File: src/rtl/demuxer16_collect.sv
// Serial-to-parallel 1:WIDTH demultiplexer with a one-word valid/ready output buffer.
// Optional DEMUX_MSB_FIRST_EN: first accepted bit lands in q[WIDTH-1] and sel counts down.
module demuxer16_collect #(
  parameter int unsigned WIDTH = 16,
  parameter int unsigned IDX_W = $clog2(WIDTH)
) (
  input  logic             clk,
  input  logic             rst_n,
  input  logic             clear,
  input  logic             in_bit,
  input  logic             in_valid,
  output logic             in_ready,
  output logic [IDX_W-1:0] sel,
  output logic [WIDTH-1:0] q,
  output logic             q_valid,
  input  logic             q_ready
);

`ifdef DEMUX_MSB_FIRST_EN
  localparam logic [IDX_W-1:0] Start = IDX_W'(WIDTH - 1);
  localparam logic [IDX_W-1:0] End   = '0;
`else
  localparam logic [IDX_W-1:0] Start = '0;
  localparam logic [IDX_W-1:0] End   = IDX_W'(WIDTH - 1);
`endif

  typedef enum logic [0:0] {StCollect, StFull} state_e;

  state_e             state_q, state_d;
  logic [IDX_W-1:0]   sel_q, sel_d;
  logic [WIDTH-1:0]   collector_q, collector_d;
  logic [WIDTH-1:0]   q_q, q_d;
  logic               q_valid_q, q_valid_d;
  logic [WIDTH-1:0]   word_new;
  logic               accept;

  assign in_ready = (state_q == StCollect);
  assign sel      = sel_q;
  assign q        = q_q;
  assign q_valid  = q_valid_q;

  // clear wins over an offered bit and over a stalled-word transfer
  assign accept = in_valid && in_ready && !clear;

  always_comb begin
    state_d     = state_q;
    sel_d       = sel_q;
    collector_d = collector_q;
    q_d         = q_q;
    q_valid_d   = q_valid_q;
    word_new    = collector_q;
    word_new[sel_q] = in_bit;

    if (q_valid_q && q_ready) q_valid_d = 1'b0;

    unique case (state_q)
      StCollect: begin
        if (accept) begin
          if (sel_q == End) begin
            sel_d = Start;
            if (!q_valid_q || q_ready) begin
              q_d         = word_new;
              q_valid_d   = 1'b1;
              collector_d = '0;
            end else begin
              collector_d = word_new;
              state_d     = StFull;
            end
          end else begin
            collector_d = word_new;
`ifdef DEMUX_MSB_FIRST_EN
            sel_d = sel_q - IDX_W'(1);
`else
            sel_d = sel_q + IDX_W'(1);
`endif
          end
        end
      end
      StFull: begin
        if (q_ready && !clear) begin
          q_d         = collector_q;
          q_valid_d   = 1'b1;
          collector_d = '0;
          state_d     = StCollect;
        end
      end
      default: state_d = StCollect;
    endcase

    if (clear) begin
      collector_d = '0;
      sel_d       = Start;
      state_d     = StCollect;
    end
  end

  always_ff @(posedge clk or negedge rst_n) begin
    if (!rst_n) begin
      state_q     <= StCollect;
      sel_q       <= Start;
      collector_q <= '0;
      q_q         <= '0;
      q_valid_q   <= 1'b0;
    end else begin
      state_q     <= state_d;
      sel_q       <= sel_d;
      collector_q <= collector_d;
      q_q         <= q_d;
      q_valid_q   <= q_valid_d;
    end
  end

endmodule

File: config.mk
export PLATFORM = asap7
export DESIGN_NAME = demuxer16_collect
export DESIGN_NICKNAME = d
export VERILOG_FILES = /design/src/rtl/demuxer16_collect.sv
export SDC_FILE = /design/constraint.sdc
export NUM_CORES = 1
export LEC_CHECK = 0
export BUFFER_PORTS_ARGS = -buffer_cell BUFx2_ASAP7_75t_R
export CORE_AREA = 1 1 10.7 10.9
export CORNER = BC
export CTS_BUF_LIST = BUFx4_ASAP7_75t_R
export CTS_CLUSTER_DIAMETER = 40
export DETAILED_ROUTE_END_ITERATION = 12
export DIE_AREA = 0 0 11.7 11.9
export HOLD_SLACK_MARGIN = 2.0
export PLACE_DENSITY = 0.65
export SLEW_MARGIN = 25
export SYNTH_ARGS = -nofsm -noshare
export SYNTH_HDL_FRONTEND = slang
export SYNTH_SLANG_ARGS = --single-unit
File: constraint.sdc
# times in ps, capacitances in fF
create_clock -name clk -period 289 [get_ports clk]
set_clock_uncertainty 20 [all_clocks]
set_input_delay 28.9 -clock clk [delete_from_list [all_inputs] [get_ports clk]]
set_output_delay 28.9 -clock clk [all_outputs]
set_load 0.5 [all_outputs]
File: asap7_excerpts/config.mk
# From asap7/config.mk (excerpt)
# The design's config.mk overrides what is set with ?=.
export DONT_USE_CELLS          = *x1p*_ASAP7* *xp*_ASAP7*
export DONT_USE_CELLS          += SDF* ICG*
export PLACE_DENSITY ?= 0.60
export MIN_ROUTING_LAYER       ?= M2
export MIN_CLK_ROUTING_LAYER   ?= M4
export MAX_ROUTING_LAYER       ?= M7
File: asap7_excerpts/tech.lef
# From asap7/lef/asap7_tech_1x_201209.lef (excerpt)
LAYER M2
  TYPE ROUTING ;
  DIRECTION HORIZONTAL ;
  WIDTH 0.018 ;
  PITCH 0.045 0.036 ;
END M2
LAYER M3
  TYPE ROUTING ;
  DIRECTION VERTICAL ;
  PITCH 0.036 ;
  WIDTH 0.018 ;
END M3
LAYER M4
  TYPE ROUTING ;
  DIRECTION HORIZONTAL ;
  PITCH 0.048 ;
  WIDTH 0.024 ;
END M4
LAYER M5
  TYPE ROUTING ;
  DIRECTION VERTICAL ;
  PITCH 0.048 ;
  WIDTH 0.024 ;
END M5
LAYER M6
  TYPE ROUTING ;
  DIRECTION HORIZONTAL ;
  PITCH 0.064 ;
  WIDTH 0.032 ;
END M6
LAYER M7
  TYPE ROUTING ;
  DIRECTION VERTICAL ;
  PITCH 0.064 ;
  WIDTH 0.032 ;
  TYPE ROUTING ;
  DIRECTION VERTICAL ;
END M7
# From asap7/lef/asap7sc7p5t_28_R_1x_220121a.lef (excerpt)
SITE asap7sc7p5t
  CLASS CORE ;
  SIZE 0.054 BY 0.270 ;
END asap7sc7p5t
File: asap7_excerpts/setRC.tcl
# From asap7/setRC.tcl (excerpt)
# Resistance in kohm and capacitance in fF, per um of wire. Final timing uses extracted values instead.
set_layer_rc -layer M2 -resistance 4.62311E-02 -capacitance 1.84542E-01
set_layer_rc -layer M3 -resistance 3.63251E-02 -capacitance 1.53955E-01
set_layer_rc -layer M4 -resistance 2.03083E-02 -capacitance 1.89434E-01
set_layer_rc -layer M5 -resistance 1.93005E-02 -capacitance 1.71593E-01
set_layer_rc -layer M6 -resistance 1.18619E-02 -capacitance 1.76146E-01
set_layer_rc -layer M7 -resistance 1.25311E-02 -capacitance 1.47030E-01
set_wire_rc -signal -resistance 3.23151E-02 -capacitance 1.73323E-01
set_wire_rc -clock -resistance 5.13971E-02 -capacitance 1.44549E-01
File: asap7_excerpts/cells.lib
/* An excerpt, not the whole library; the values are those that the flow read. Cells: for some kinds
   of gate, the type with the most instances after synthesis (run 1). Some cells of the worst setup
   path after layout (run 1) are included. Some of that path's arcs have their delay table, in full.
   The other tables are samples, cut to their first index points. Units and nominal conditions, the
   same in each file, are given once. Other cells, attributes and tables are omitted. */
/* asap7/lib/NLDM/asap7sc7p5t_AO_RVT_FF_nldm_211120.lib.gz */
library (asap7sc7p5t_AO_RVT_FF_nldm_211120) {
  delay_model : table_lookup;
  capacitive_load_unit (1,ff);
  leakage_power_unit : "1pW";
  time_unit : "1ps";
  voltage_unit : "1V";
  nom_temperature : 0;
  nom_voltage : 0.77;
  operating_conditions (PVT_0P77V_0C) {
    process : 1;
    temperature : 0;
    voltage : 0.77;
  }
  power_lut_template (power_template_7x7_x1) {
    variable_1 : input_transition_time;
    variable_2 : total_output_net_capacitance;
  }
  cell (AO21x1_ASAP7_75t_R) {
    area : 0.08748;
    leakage_power () {
      value : 82.0151;
    }
    pin (Y) {
      direction : output;
      function : "(A1 * A2) + (B)";
      internal_power () {
        related_pin : "B";
        when : "(!A1 * !A2)";
        rise_power (power_template_7x7_x1) {
          index_1 ("5, 10");
          index_2 ("0.72, 1.44");
          values ( \
            "0.124563, 0.130423", \
            "0.118582, 0.123404" \
          );
        }
      }
    }
    pin (A1) {
      direction : input;
      capacitance : 0.620008;
    }
    pin (A2) {
      direction : input;
      capacitance : 0.634173;
    }
    pin (B) {
      direction : input;
      capacitance : 0.634463;
    }
  }
}
/* asap7/lib/NLDM/asap7sc7p5t_INVBUF_RVT_FF_nldm_220122.lib.gz */
library (asap7sc7p5t_INVBUF_RVT_FF_nldm_211120) {
  lu_table_template (delay_template_7x7_x1) {
    variable_1 : input_net_transition;
    variable_2 : total_output_net_capacitance;
  }
  cell (BUFx3_ASAP7_75t_R) {
    area : 0.08748;
    pin (Y) {
      direction : output;
      function : "A";
      timing () {
        related_pin : "A";
        timing_sense : positive_unate;
        timing_type : combinational;
        cell_fall (delay_template_7x7_x1) {
          index_1 ("5, 10, 20, 40, 80, 160, 320");
          index_2 ("1.44, 2.88, 5.76, 11.52, 23.04, 46.08, 92.16");
          values ( \
            "12.1753, 13.7857, 16.5021, 21.2998, 30.376, 48.2728, 83.9723", \
            "13.7892, 15.4008, 18.1104, 22.91, 31.9999, 49.9048, 85.5989", \
            "16.8735, 18.4813, 21.196, 26.0084, 35.091, 52.977, 88.6855", \
            "21.4569, 23.1935, 26.0286, 30.9357, 40.0614, 57.9568, 93.6266", \
            "27.9178, 29.7985, 32.795, 37.8172, 47.0131, 64.9496, 100.498", \
            "36.7644, 38.8452, 42.1467, 47.4446, 56.6964, 74.5096, 110.114", \
            "49.6091, 51.953, 55.6697, 61.3955, 71.0156, 88.8578, 124.479" \
          );
        }
      }
    }
    pin (A) {
      direction : input;
      capacitance : 0.693513;
    }
  }
  cell (INVx1_ASAP7_75t_R) {
    area : 0.04374;
    leakage_power () {
      value : 32.6162;
    }
    pin (Y) {
      direction : output;
      function : "!A";
      timing () {
        related_pin : "A";
        timing_sense : negative_unate;
        timing_type : combinational;
        cell_rise (delay_template_7x7_x1) {
          index_1 ("5, 10, 20, 40, 80, 160, 320");
          index_2 ("0.72, 1.44, 2.88, 5.76, 11.52, 23.04, 46.08");
          values ( \
            "5.14806, 7.10554, 10.9386, 18.4988, 33.611, 63.8098, 124.057", \
            "6.61307, 8.77241, 12.5882, 20.1878, 35.2695, 65.3812, 125.717", \
            "8.68634, 11.5546, 16.0743, 23.6779, 38.7117, 68.7532, 129.057", \
            "11.5826, 15.3862, 21.4407, 30.6086, 45.8807, 76.0423, 136.01", \
            "15.5679, 20.7902, 28.861, 41.2033, 59.6935, 89.9615, 149.886", \
            "21.3729, 28.3053, 39.0587, 55.8996, 80.5968, 117.616, 178.899", \
            "30.1036, 39.2435, 53.6985, 75.924, 109.691, 159.007, 233.942" \
          );
        }
      }
    }
    pin (A) {
      direction : input;
      capacitance : 0.683716;
    }
  }
}
/* asap7/lib/NLDM/asap7sc7p5t_OA_RVT_FF_nldm_211120.lib.gz */
library (asap7sc7p5t_OA_RVT_FF_nldm_211120) {
  cell (OA21x2_ASAP7_75t_R) {
    area : 0.10206;
    leakage_power () {
      value : 118.393;
    }
    pin (Y) {
      direction : output;
      function : "(A1 * B) + (A2 * B)";
    }
    pin (A1) {
      direction : input;
      capacitance : 0.618357;
    }
    pin (A2) {
      direction : input;
      capacitance : 0.64849;
    }
    pin (B) {
      direction : input;
      capacitance : 0.636321;
    }
  }
}
/* asap7/lib/NLDM/asap7sc7p5t_SIMPLE_RVT_FF_nldm_211120.lib.gz */
library (asap7sc7p5t_SIMPLE_RVT_FF_nldm_250407) {
  cell (OR4x1_ASAP7_75t_R) {
    area : 0.10206;
    cell_leakage_power : 68.2901;
    leakage_power () {
      value : 68.2901;
    }
    pin (Y) {
      direction : output;
      function : "(A) + (B) + (C) + (D)";
    }
    pin (A) {
      direction : input;
      capacitance : 0.65693;
    }
    pin (B) {
      direction : input;
      capacitance : 0.613645;
    }
    pin (C) {
      direction : input;
      capacitance : 0.612334;
    }
    pin (D) {
      direction : input;
      capacitance : 0.630443;
    }
  }
}
/* asap7/lib/NLDM/asap7sc7p5t_SEQ_RVT_FF_nldm_220123.lib */
library (asap7sc7p5t_SEQ_RVT_FF_nldm_220123) {
  power_lut_template (passive_power_template_7x1) {
    variable_1 : input_transition_time;
  }
  cell (DFFASRHQNx1_ASAP7_75t_R) {
    area : 0.37908;
    leakage_power () {
      value : 190.671;
    }
    pin (QN) {
      direction : output;
      function : "IQN";
    }
    pin (CLK) {
      direction : input;
      capacitance : 0.503152;
      internal_power () {
        when : "(!D * !RESETN * !SETN * !QN)";
        rise_power (passive_power_template_7x1) {
          index_1 ("5, 10");
          values ( \
            "0.3345, 0.32966" \
          );
        }
      }
    }
    pin (D) {
      direction : input;
      capacitance : 0.623429;
    }
    pin (RESETN) {
      direction : input;
      capacitance : 0.802909;
    }
    pin (SETN) {
      direction : input;
      capacitance : 1.16446;
    }
    ff (IQN,IQNN) {
      clear : "!SETN";
      clocked_on : "CLK";
      next_state : "!D";
      preset : "!RESETN";
    }
  }
}
# --- After elaboration in Yosys (flattened, before gate mapping) ---
# Cells that the tools add are included.
totals:
  ff_bits: 38
  input_bits: 6
  out_inout_bits: 22
classes:
  n_addsub: 1
  n_lt_le_gt_ge: 2
  n_eq_ne: 8
  muxes: 30
  bitwise: 1
  reduce_logical: 12
ops:
  columns: ["operator", "n"]
  rows:
  - ["$mux W16", 9]
  - ["$pmux W16 S2", 2]
  - ["$bwmux W16", 1]
  - ["$mux W4", 4]
  - ["$mux W1", 11]
  - ["$ne A2 B1 Y1 const B", 4]
  - ["$ne A3 B2 Y1 const B", 2]
  - ["$logic_and A1 B1 Y1", 5]
  - ["$lt A4 B5 Y1 const B", 1]
  - ["$add A4 B1 Y4 const B", 1]
  - ["$demux W1 S4", 1]
  - ["$eq A4 B4 Y1 const B", 1]
  - ["$ge A4 B1 Y1 const B", 1]
  - ["$pmux W1 S2", 2]
  - ["$reduce_and A2 Y1", 2]
  - ["$reduce_and A4 Y1", 1]
  - ["$logic_not A1 Y1", 2]
  - ["$ne A2 B2 Y1 const B", 1]
  - ["$reduce_bool A2 Y1", 1]
  - ["$logic_or A1 B1 Y1", 1]
  - ["$not A1 Y1", 1]

# --- Depth between registers and ports, before layout ---
# Gate-level depths: netlist (run 1).
depth:
  word_depth: 10
  mapped_depth: 6
  ltp_nobuf: 4

# --- Least setup slack after synthesis (run 1) ---
# OpenSTA, ideal clock, no wires.
synth_path:
  kind: "flip-flop to flip-flop"
  start: "register sel_q[2] (netlist: sel[2])"
  end: "register q_q[4] (netlist: q[4])"
  setup_ps: 14.7
  arrival_ps: 175.6
  required_time_ps: 254.3
  slack_ps: 78.7
  path_stages_with_launch: 7
  path_buffers: 2
  synth_period_minus_slack_ps: 210.3
  path_cell_list: "DFFASRHQNx1 BUFx6f OR4x2 OAI21x1 BUFx3 AO21x1 OA21x2"
synth_between:
  elab_chain_len: 9
  word_cells_on_any_way: 13
  cone_classes: "order compare: 2; eq/ne: 2; mux: 7; reduce/logical: 2"
synth_lines:
  columns: ["element", "line_no", "source"]
  rows:
  - ["start, declared", "30", "logic [IDX_W-1:0] sel_q, sel_d;"]
  - ["start signal, assigned", "100", "sel_q <= Start;"]
  - ["start signal, assigned", "106", "sel_q <= sel_d;"]
  - ["$lt A4 B5 Y1 (implied by the code) / $ge A4 B1 Y1 (equally long branches)", "52", "word_new[sel_q] = in_bit;"]
  - ["$logic_and A1 B1 Y1 (implied by the code)", "52", null]
  - ["$mux W1 (implied by the code)", "52", null]
  - ["$demux W1 S4", "52", null]
  - ["$bwmux W16", "52", null]
  - ["$mux W16", "61", "if (!q_valid_q || q_ready) begin"]
  - ["$mux W16", "59", "if (sel_q == End) begin"]
  - ["$mux W16", "58", "if (accept) begin"]
  - ["$pmux W16 S2", "56", "unique case (state_q)"]
  - ["end signal, assigned", "108", "q_q <= q_d;"]
  - ["end, declared", "32", "logic [WIDTH-1:0] q_q, q_d;"]
# Parallel ways exist; a longest one is shown, timed or not. The select of a mux whose other input is x is not followed.
# A chain may end at the register's enable or synchronous reset.

# --- Final worst setup path (run 1) ---
layout_path:
  start: "register sel_q[3] (netlist: sel[3])"
  end: "output port sel[3]"
layout_lines:
  columns: ["element", "line_no", "source"]
  rows:
  - ["end, declared", "13", "output logic [IDX_W-1:0] sel,"]
# No word-level cell between the ends.

# --- Use of the excerpt's cells after synthesis (run 1) ---
synth_cell_usage:
  columns: ["cell_type", "n", "area_um2"]
  rows:
  - ["INVx1", 43, 1.881]
  - ["AO21x1", 42, 3.674]
  - ["DFFASRHQNx1", 38, 14.405]
  - ["OA21x2", 16, 1.633]
  - ["OR4x1", 12, 1.225]
  - ["BUFx3", 11, 0.962]
  - ["other types (30)", 111, 12.553]
  - ["total", 273, 36.333]

# --- Cell delays on the worst setup path of the routed design (run 1) ---
# Extracted parasitics: loads include the wires, and delays are computed at the effective capacitance, not at the whole load.
layout_path_start:
  kind: "flip-flop to output port"
  launch_clk_at_ps: 41.2
layout_path_arcs:
  columns: ["cell_type", "arc", "edges", "input_wire_delay_ps", "input_transition_ps", "fanout", "load_cap_fF", "cell_delay_ps", "t_out_ps"]
  rows:
  - ["DFFASRHQNx1", "CLK->QN", "rise->fall", 0.0, 16.4, 2, 1.56, 44.2, 85.4]
  - ["BUFx3", "A->Y", "fall->fall", 0.1, 19.8, 25, 19.99, 30.1, 115.6]
  - ["INVx1", "A->Y", "fall->rise", 4.8, 42.4, 14, 11.19, 45.1, 165.6]
  - ["BUFx2", "A->Y", "rise->rise", 1.7, 74.8, 1, 0.80, 23.9, 191.2]
layout_path_end:
  arrival_ps: 191.3
  required_time_ps: 240.1
  slack_ps: 48.8

==> impl_metrics.toml, run 1 <==
[status]
status = "finished, violations left"
violations = "hold timing"

[clock_tree]
clockBufferDepth = 2
clk_pin_slew_worst_paths_ps = 17
post_cts_resized = 0
clk_latency_ps = 42
cts_tree = "built"
cts.htree.levels = 2
cts-root-buf = "BUFx4"
cts_sinks = 38
cts_made_buffers = 5

[worst_setup_path]
crit_arrival_ps = 191
crit_slowest_cell = "INVx1"
r2r_start = "state_q"
reg2reg_slack_ps = 53
setup.worst_path.start_class = "register"
path_cells = "BUFx3 > INVx1 > BUFx2"
reg2reg_depth = 3
cp_max_fo = 25
required_ps = 240
endpoint_kind = "output pin"
r2r-end = "q[10]"
path_class = "reg -> out"
worstSetupEndpoint = "sel[3]"
startpoint = "sel[3]"
critPathMaxStageDelay_ps = 45

[synth]
synth_cell_types = 36
syn-instance-count = 273
netlist_area_sq_um = 36.3
async_flop_share_pct = 100
yosys-top-cells-count = "INVx1 (43), AO21x1 (42), DFFASRHQNx1 (38)"
syn_avg_cell_area_sq_um = 0.133
yosysTopAreaCellShare_pct = 39.6
yosys.area.top_type = "DFFASRHQNx1"
synthAdderAreaFrac_pct = 0
yosysMostFrequentCell = "INVx1"
synth_comb_area_leader = "compound AO/OA/AOI/OAI gates"
ys_warn_count = 1
ys_seq_area_share_pct = 39.6
synthXorXnorAreaFrac_pct = 0.883
synth_area_leaders = "DFFASRHQNx1 (40%), AO21x1 (10%), INVx1 (5.2%), OA21x2 (4.5%), OR4x1 (3.4%)"
ys_seq_elements = 38
synth-compound-area-share_pct = 26.6
synthFlopType = "DFFASRHQNx1"
synth-simple-area-share_pct = 20.9

[sta]
drv_slew = 0
rsz0062_at_grt = "false"
hold_viol = 10
layout_min_cycle_time_ps = 240
max_freq_mhz = 4160
slew_headroom_pct = 56.5
fin_hold_ws_ps = -2.96
setup_viol = 0
tns_ps = 0
worst_pin_slew_ps = 139
period_share_pct = 83.1

[place]
dp.cells = 389
place_area_sq_um = 40.1
place_congestion = 0.539
io_buffers = 27
hpwl_um = 518

[layout]
diodes = 0
drive_above_1_share_pct = 29.9
final_cell_count_no_fill = 403
design_area_sq_um = 41.2
area_growth_pct = 13.4
nets = 338

[route]
antenna_left = 0
firstDrtPassIters = 4
drt-total-wl_um = 766
vias_per_cell = 7.07
drc = 0
dr_wl_m3_um = 363
m2_length_um = 299
wl_per_cell_um = 1.90
drt_iter0_markers = 86
vias = 2851
dr_wl_m4_um = 84
highest_layer = "M5"

[grt]
grt_max_degree = 39
overflow = 0
grt_pass1_wl_mm = 1.22
grt_use_total_pct = 6.79
grt_pass1_vias = 2475

[power]
peakVddDrop_uv = 2480
leakagePower_uw = 0.0211
swShare_pct = 34.2
power.density_nw_per_um2 = 8120
switching_power_uw = 114
clock_power_share_pct = 31.3
p_comb_share_pct = 26.4
p_int_uw = 220
p_seq_share_pct = 42.2

[worst_hold_path]
worstHoldPathType = "in -> async"

[die]
coreArea_sq_um = 94.0
rows = 36
die_h_um = 11.9
io_pins = 28
initial_core_util_pct = 38.7
die_area_sq_um = 139
die_w_um = 11.7

[run]
max_cap_viol_count = 0
-- through the flow --
stage	utilization [%]	setup WS, ps	power [uW]
CTS	43.9	52.6	338
global route	43.9	44.3	348
detailed placement	42.6	58.7	232
finish	43.9	48.8	334
floorplan	-	78.7	215
global placement	42.6	61.5	231
-- layout make-up --
type,instances,area [sq um]
Tap cell,72,2.10
Multi-Input combinational cell,166,17.6
Clock inverter,1,0.0583
Tie cell,38,1.66
Sequential cell,38,14.4
Clock buffer,5,0.510
Fill cell,502,52.8
Timing Repair Buffer,40,2.99
Inverter,43,1.88
-- worst max-delay path, delay by kind of cell, from the launching register on --
kind                   cells  cell delay (ps)
buffers and inverters      3               99
DFF                        1               44
-- how the worst min path moves through the flow --
stage | cells past startpoint | slack, ps | endpoint
2_1_floorplan | 0 | -8 | collector_q[0]
3_3_place_gp | 1 | 19 | q[5]
3_5_place_dp | 1 | 19 | q[5]
4_1_cts | 4 | 3 | q_valid
5_1_grt | 2 | 3 | q[12]
6_report | 2 | -3 | q[3]
-- cells by family after synthesis --
logic type / after synthesis
buffers and inverters: 68
AO/OA/AOI/OAI: 90
XOR/XNOR: 2
flip-flops: 38
other: 1
AND/OR/NAND/NOR: 74
-- layout by cell type (no fill, tap or decap) --
cell         count
INVx2            1
NAND2x2          1
BUFx3            5
OR3x2            1
AO211x2          1
OR2x4            2
OR4x2            1
XNOR2x2          2
DFFASRHQNx1     38
OAI21x1          5
INVx1           43
AOI22x1          1
TIEHIx1         38
BUFx2           35
AND4x2           2
AND4x1           6
BUFx4            5
OR3x1            2
OA31x2           3
OA21x2          16
OR3x4            2
AOI21x1          1
OR4x1           12
OR5x1            7
AO32x1           3
AO21x1          42
AO22x1           2
AO22x2           6
AND2x4           1
AND5x1          10
AO21x2           1
NOR2x1           7
NAND2x1          5
AND3x1          10
OA211x2          9
AND2x2           5
-- flip-flops by register name, summed over array words and instances (netlist names) --
register / count
state_q: 1
q: 16
q_valid: 1
sel: 4
collector_q: 16
-- timing repair --
item | in CTS | in global routing
hold endpoints to repair | 43 | 0
setup buffers | 0 | 0
hold buffers | 8 | 0
-- metal layers --
metal	GRT usage, %	up-vias
M4	2.23	21
M5	1.49	0
M2	16.6	1600
M7	0	-
M3	13.0	177
M1	-	1053
M6	0	0
-- power groups by stage --
stage / combinational [uW] / clock (uW) / sequential (uW)
2_1_floorplan: 70.4 / 0 / 144
3_3_place_gp: 86.2 / 0 / 145
3_5_place_dp: 86.7 / 0 / 145
4_1_cts: 88.7 / 108 / 141
5_1_grt: 93.2 / 113 / 142
6_report: 88.4 / 105 / 141
Power figures use the tool's default switching activity.
==> run 2, diff against run 1 <==
--- a/config.mk
+++ b/config.mk
@@ -13,7 +13,7 @@
 export DETAILED_ROUTE_END_ITERATION = 12
 export DIE_AREA = 0 0 11.7 11.9
 export HOLD_SLACK_MARGIN = 2.0
-export PLACE_DENSITY = 0.65
+export PLACE_DENSITY = 0.68
 export SLEW_MARGIN = 25
 export SYNTH_ARGS = -nofsm -noshare
 export SYNTH_HDL_FRONTEND = slang
==> constraint.sdc (replaced) <==
# times in ps, capacitances in fF
create_clock -name clk -period 200 [get_ports clk]
set_clock_uncertainty 20 [all_clocks]
set_input_delay 20 -clock clk [delete_from_list [all_inputs] [get_ports clk]]
set_output_delay 20 -clock clk [all_outputs]
set_load 0.5 [all_outputs]
==> run 2 against run 1 <==
  * The run now ends clean
  * Count of clock-buffer cells in the layout up 1
  * Sequential cell count unchanged
  * First-iteration DRC count decreased by 21%
  * Hold slack improved by 4.6 ps
  * Via count is 1.1% higher
  * Clock power rose by 63%
==> impl_metrics.toml, run 2 (synthesis results as in run 1) <==
[status]
status = "finished clean"

[clock_tree]
clk_latency_ps = 42
cts_sinks = 38
cts-root-buf = "BUFx4"
cts_made_buffers = 5
clockBufferDepth = 2
cts.htree.levels = 2
clk_pin_slew_worst_paths_ps = 18
cts_tree = "built"

[layout]
final_cell_mix = "AO21x1 (42), INVx1 (41), DFFASRHQNx1 (38), TIEHIx1 (38), BUFx2 (36)"
diodes = 0
final_cell_count_no_fill = 439
drive_above_1_share_pct = 38.1
final_common_cell = "AO21x1"
nFillCells = 513
area_growth_pct = 23.8
nets = 372

[sta]
rsz0062_at_grt = "true"
layout_min_cycle_time_ps = 200
slew_headroom_pct = 61.7
max_freq_mhz = 5010
worst_pin_slew_ps = 122
period_share_pct = 99.9
setup_viol = 0
hold_viol = 0
fin_hold_ws_ps = 1.61
drv_slew = 0

[route]
drt_iter0_markers = 68
vias = 2881
wl_per_cell_um = 1.86
antenna_left = 0
firstDrtPassIters = 4
vias_per_cell = 6.56
drc = 0
drt-total-wl_um = 817

[grt]
grt_pass1_vias = 2647
overflow = 0
grt_pass1_wl_mm = 1.29
grt_use_total_pct = 7.23
grt_max_degree = 39

[place]
io_buffers = 27
hpwl_um = 562
place_congestion = 0.572
dp.cells = 412

[worst_setup_path]
path_cells = "OR4x2 > OA211x2 > BUFx3 > AO21x1 > AO22x2"
path_class = "reg -> reg"
crit_arrival_ps = 218
required_ps = 218
worst-path-buf-inv = 1
critPathMaxStageDelay_ps = 47
endpoint_kind = "register"
setup.worst_path.start_class = "register"
cp_max_fo = 6
crit_slowest_cell = "DFFASRHQNx1"
cp_top_family = "compound AO/OA/AOI/OAI gates"

[run]
max_cap_viol_count = 0

[die]
die_w_um = 11.7
die_h_um = 11.9
coreArea_sq_um = 94.0
initial_core_util_pct = 38.7
io_pins = 28
die_area_sq_um = 139
rows = 36

[power]
leakagePower_uw = 0.0255
power.density_nw_per_um2 = 11700
peakVddDrop_uv = 3760

[worst_hold_path]
worstHoldPathType = "in -> async"
[run 2: worst reg2reg max path, stage by stage, from the launching register on]
cell,delay [ps]
DFFASRHQNx1,47
OR4x2,42
OA211x2,34
BUFx3,19
AO21x1,15
AO22x2,19
[run 2: per-stage QoR]
stage,total power [uW],utilization (%),instance area (sq um),setup TNS (ps),setup WS (ps)
6_report,525,47.9,45.0,0,0.246
5_1_grt,544,47.9,45.0,-11.0,-2.60
4_1_cts,519,46.9,44.1,0,0.395
3_5_place_dp,344,45.0,42.3,0,0.196
3_3_place_gp,343,45.0,42.3,0,1.54
2_1_floorplan,310,-,38.0,-92.1,-9.80
[run 2: cell type report]
| cell class | count | area (sq um) | share of cell area (%) |
|---|---|---|---|
| clock buffers | 6 | 0.612 | 1.36 |
| well taps | 72 | 2.10 | 4.67 |
| inverters | 43 | 1.91 | 4.24 |
| flip-flops and latches | 38 | 14.4 | 32.0 |
| clock inverters | 2 | 0.117 | 0.259 |
| repair buffers | 72 | 6.15 | 13.7 |
| tie cells | 38 | 1.66 | 3.69 |
| multi-input cells | 168 | 18.0 | 40.1 |
[run 2: layer usage]
metal | routed length (um) | track usage, %
M4 | 71 | 1.71
M3 | 413 | 15.0
M5 | 25 | 1.98
M6 | 0 | 0
M7 | 0 | 0
M2 | 306 | 16.5
[run 2: power by group]
group          total [uW]  internal (uW)  switching (uW)
Sequential            204            199            5.45
Combinational         150           74.7            75.1
Clock                 171           75.0            95.7
[run 2: timing repair]
action	in CTS	in global routing
pin swaps	1	4
hold buffers	10	0
gates resized for setup	9	3
cloned	1	1
endpoints found under the hold margin	42	0
endpoints found under the setup margin	15	25
setup buffers	0	8
[run 2: path summary, 6_finish.rpt]
| kind | start | end | slack [ps] | depth (start not counted) |
|---|---|---|---|---|
| max | sel[3] | collector_q[9] | 0.2 | 5 |
| min reg2reg | q[5] | q[5] | 22 | 1 |
| min | rst_n | collector_q[3] | 2 | 3 |
| min in group clk | in_valid | sel[3] | 3 | 5 |
| max reg2reg | sel[3] | collector_q[9] | 0.2 | 5 |
| max in group asynchronous | rst_n | state_q | 134 | 3 |
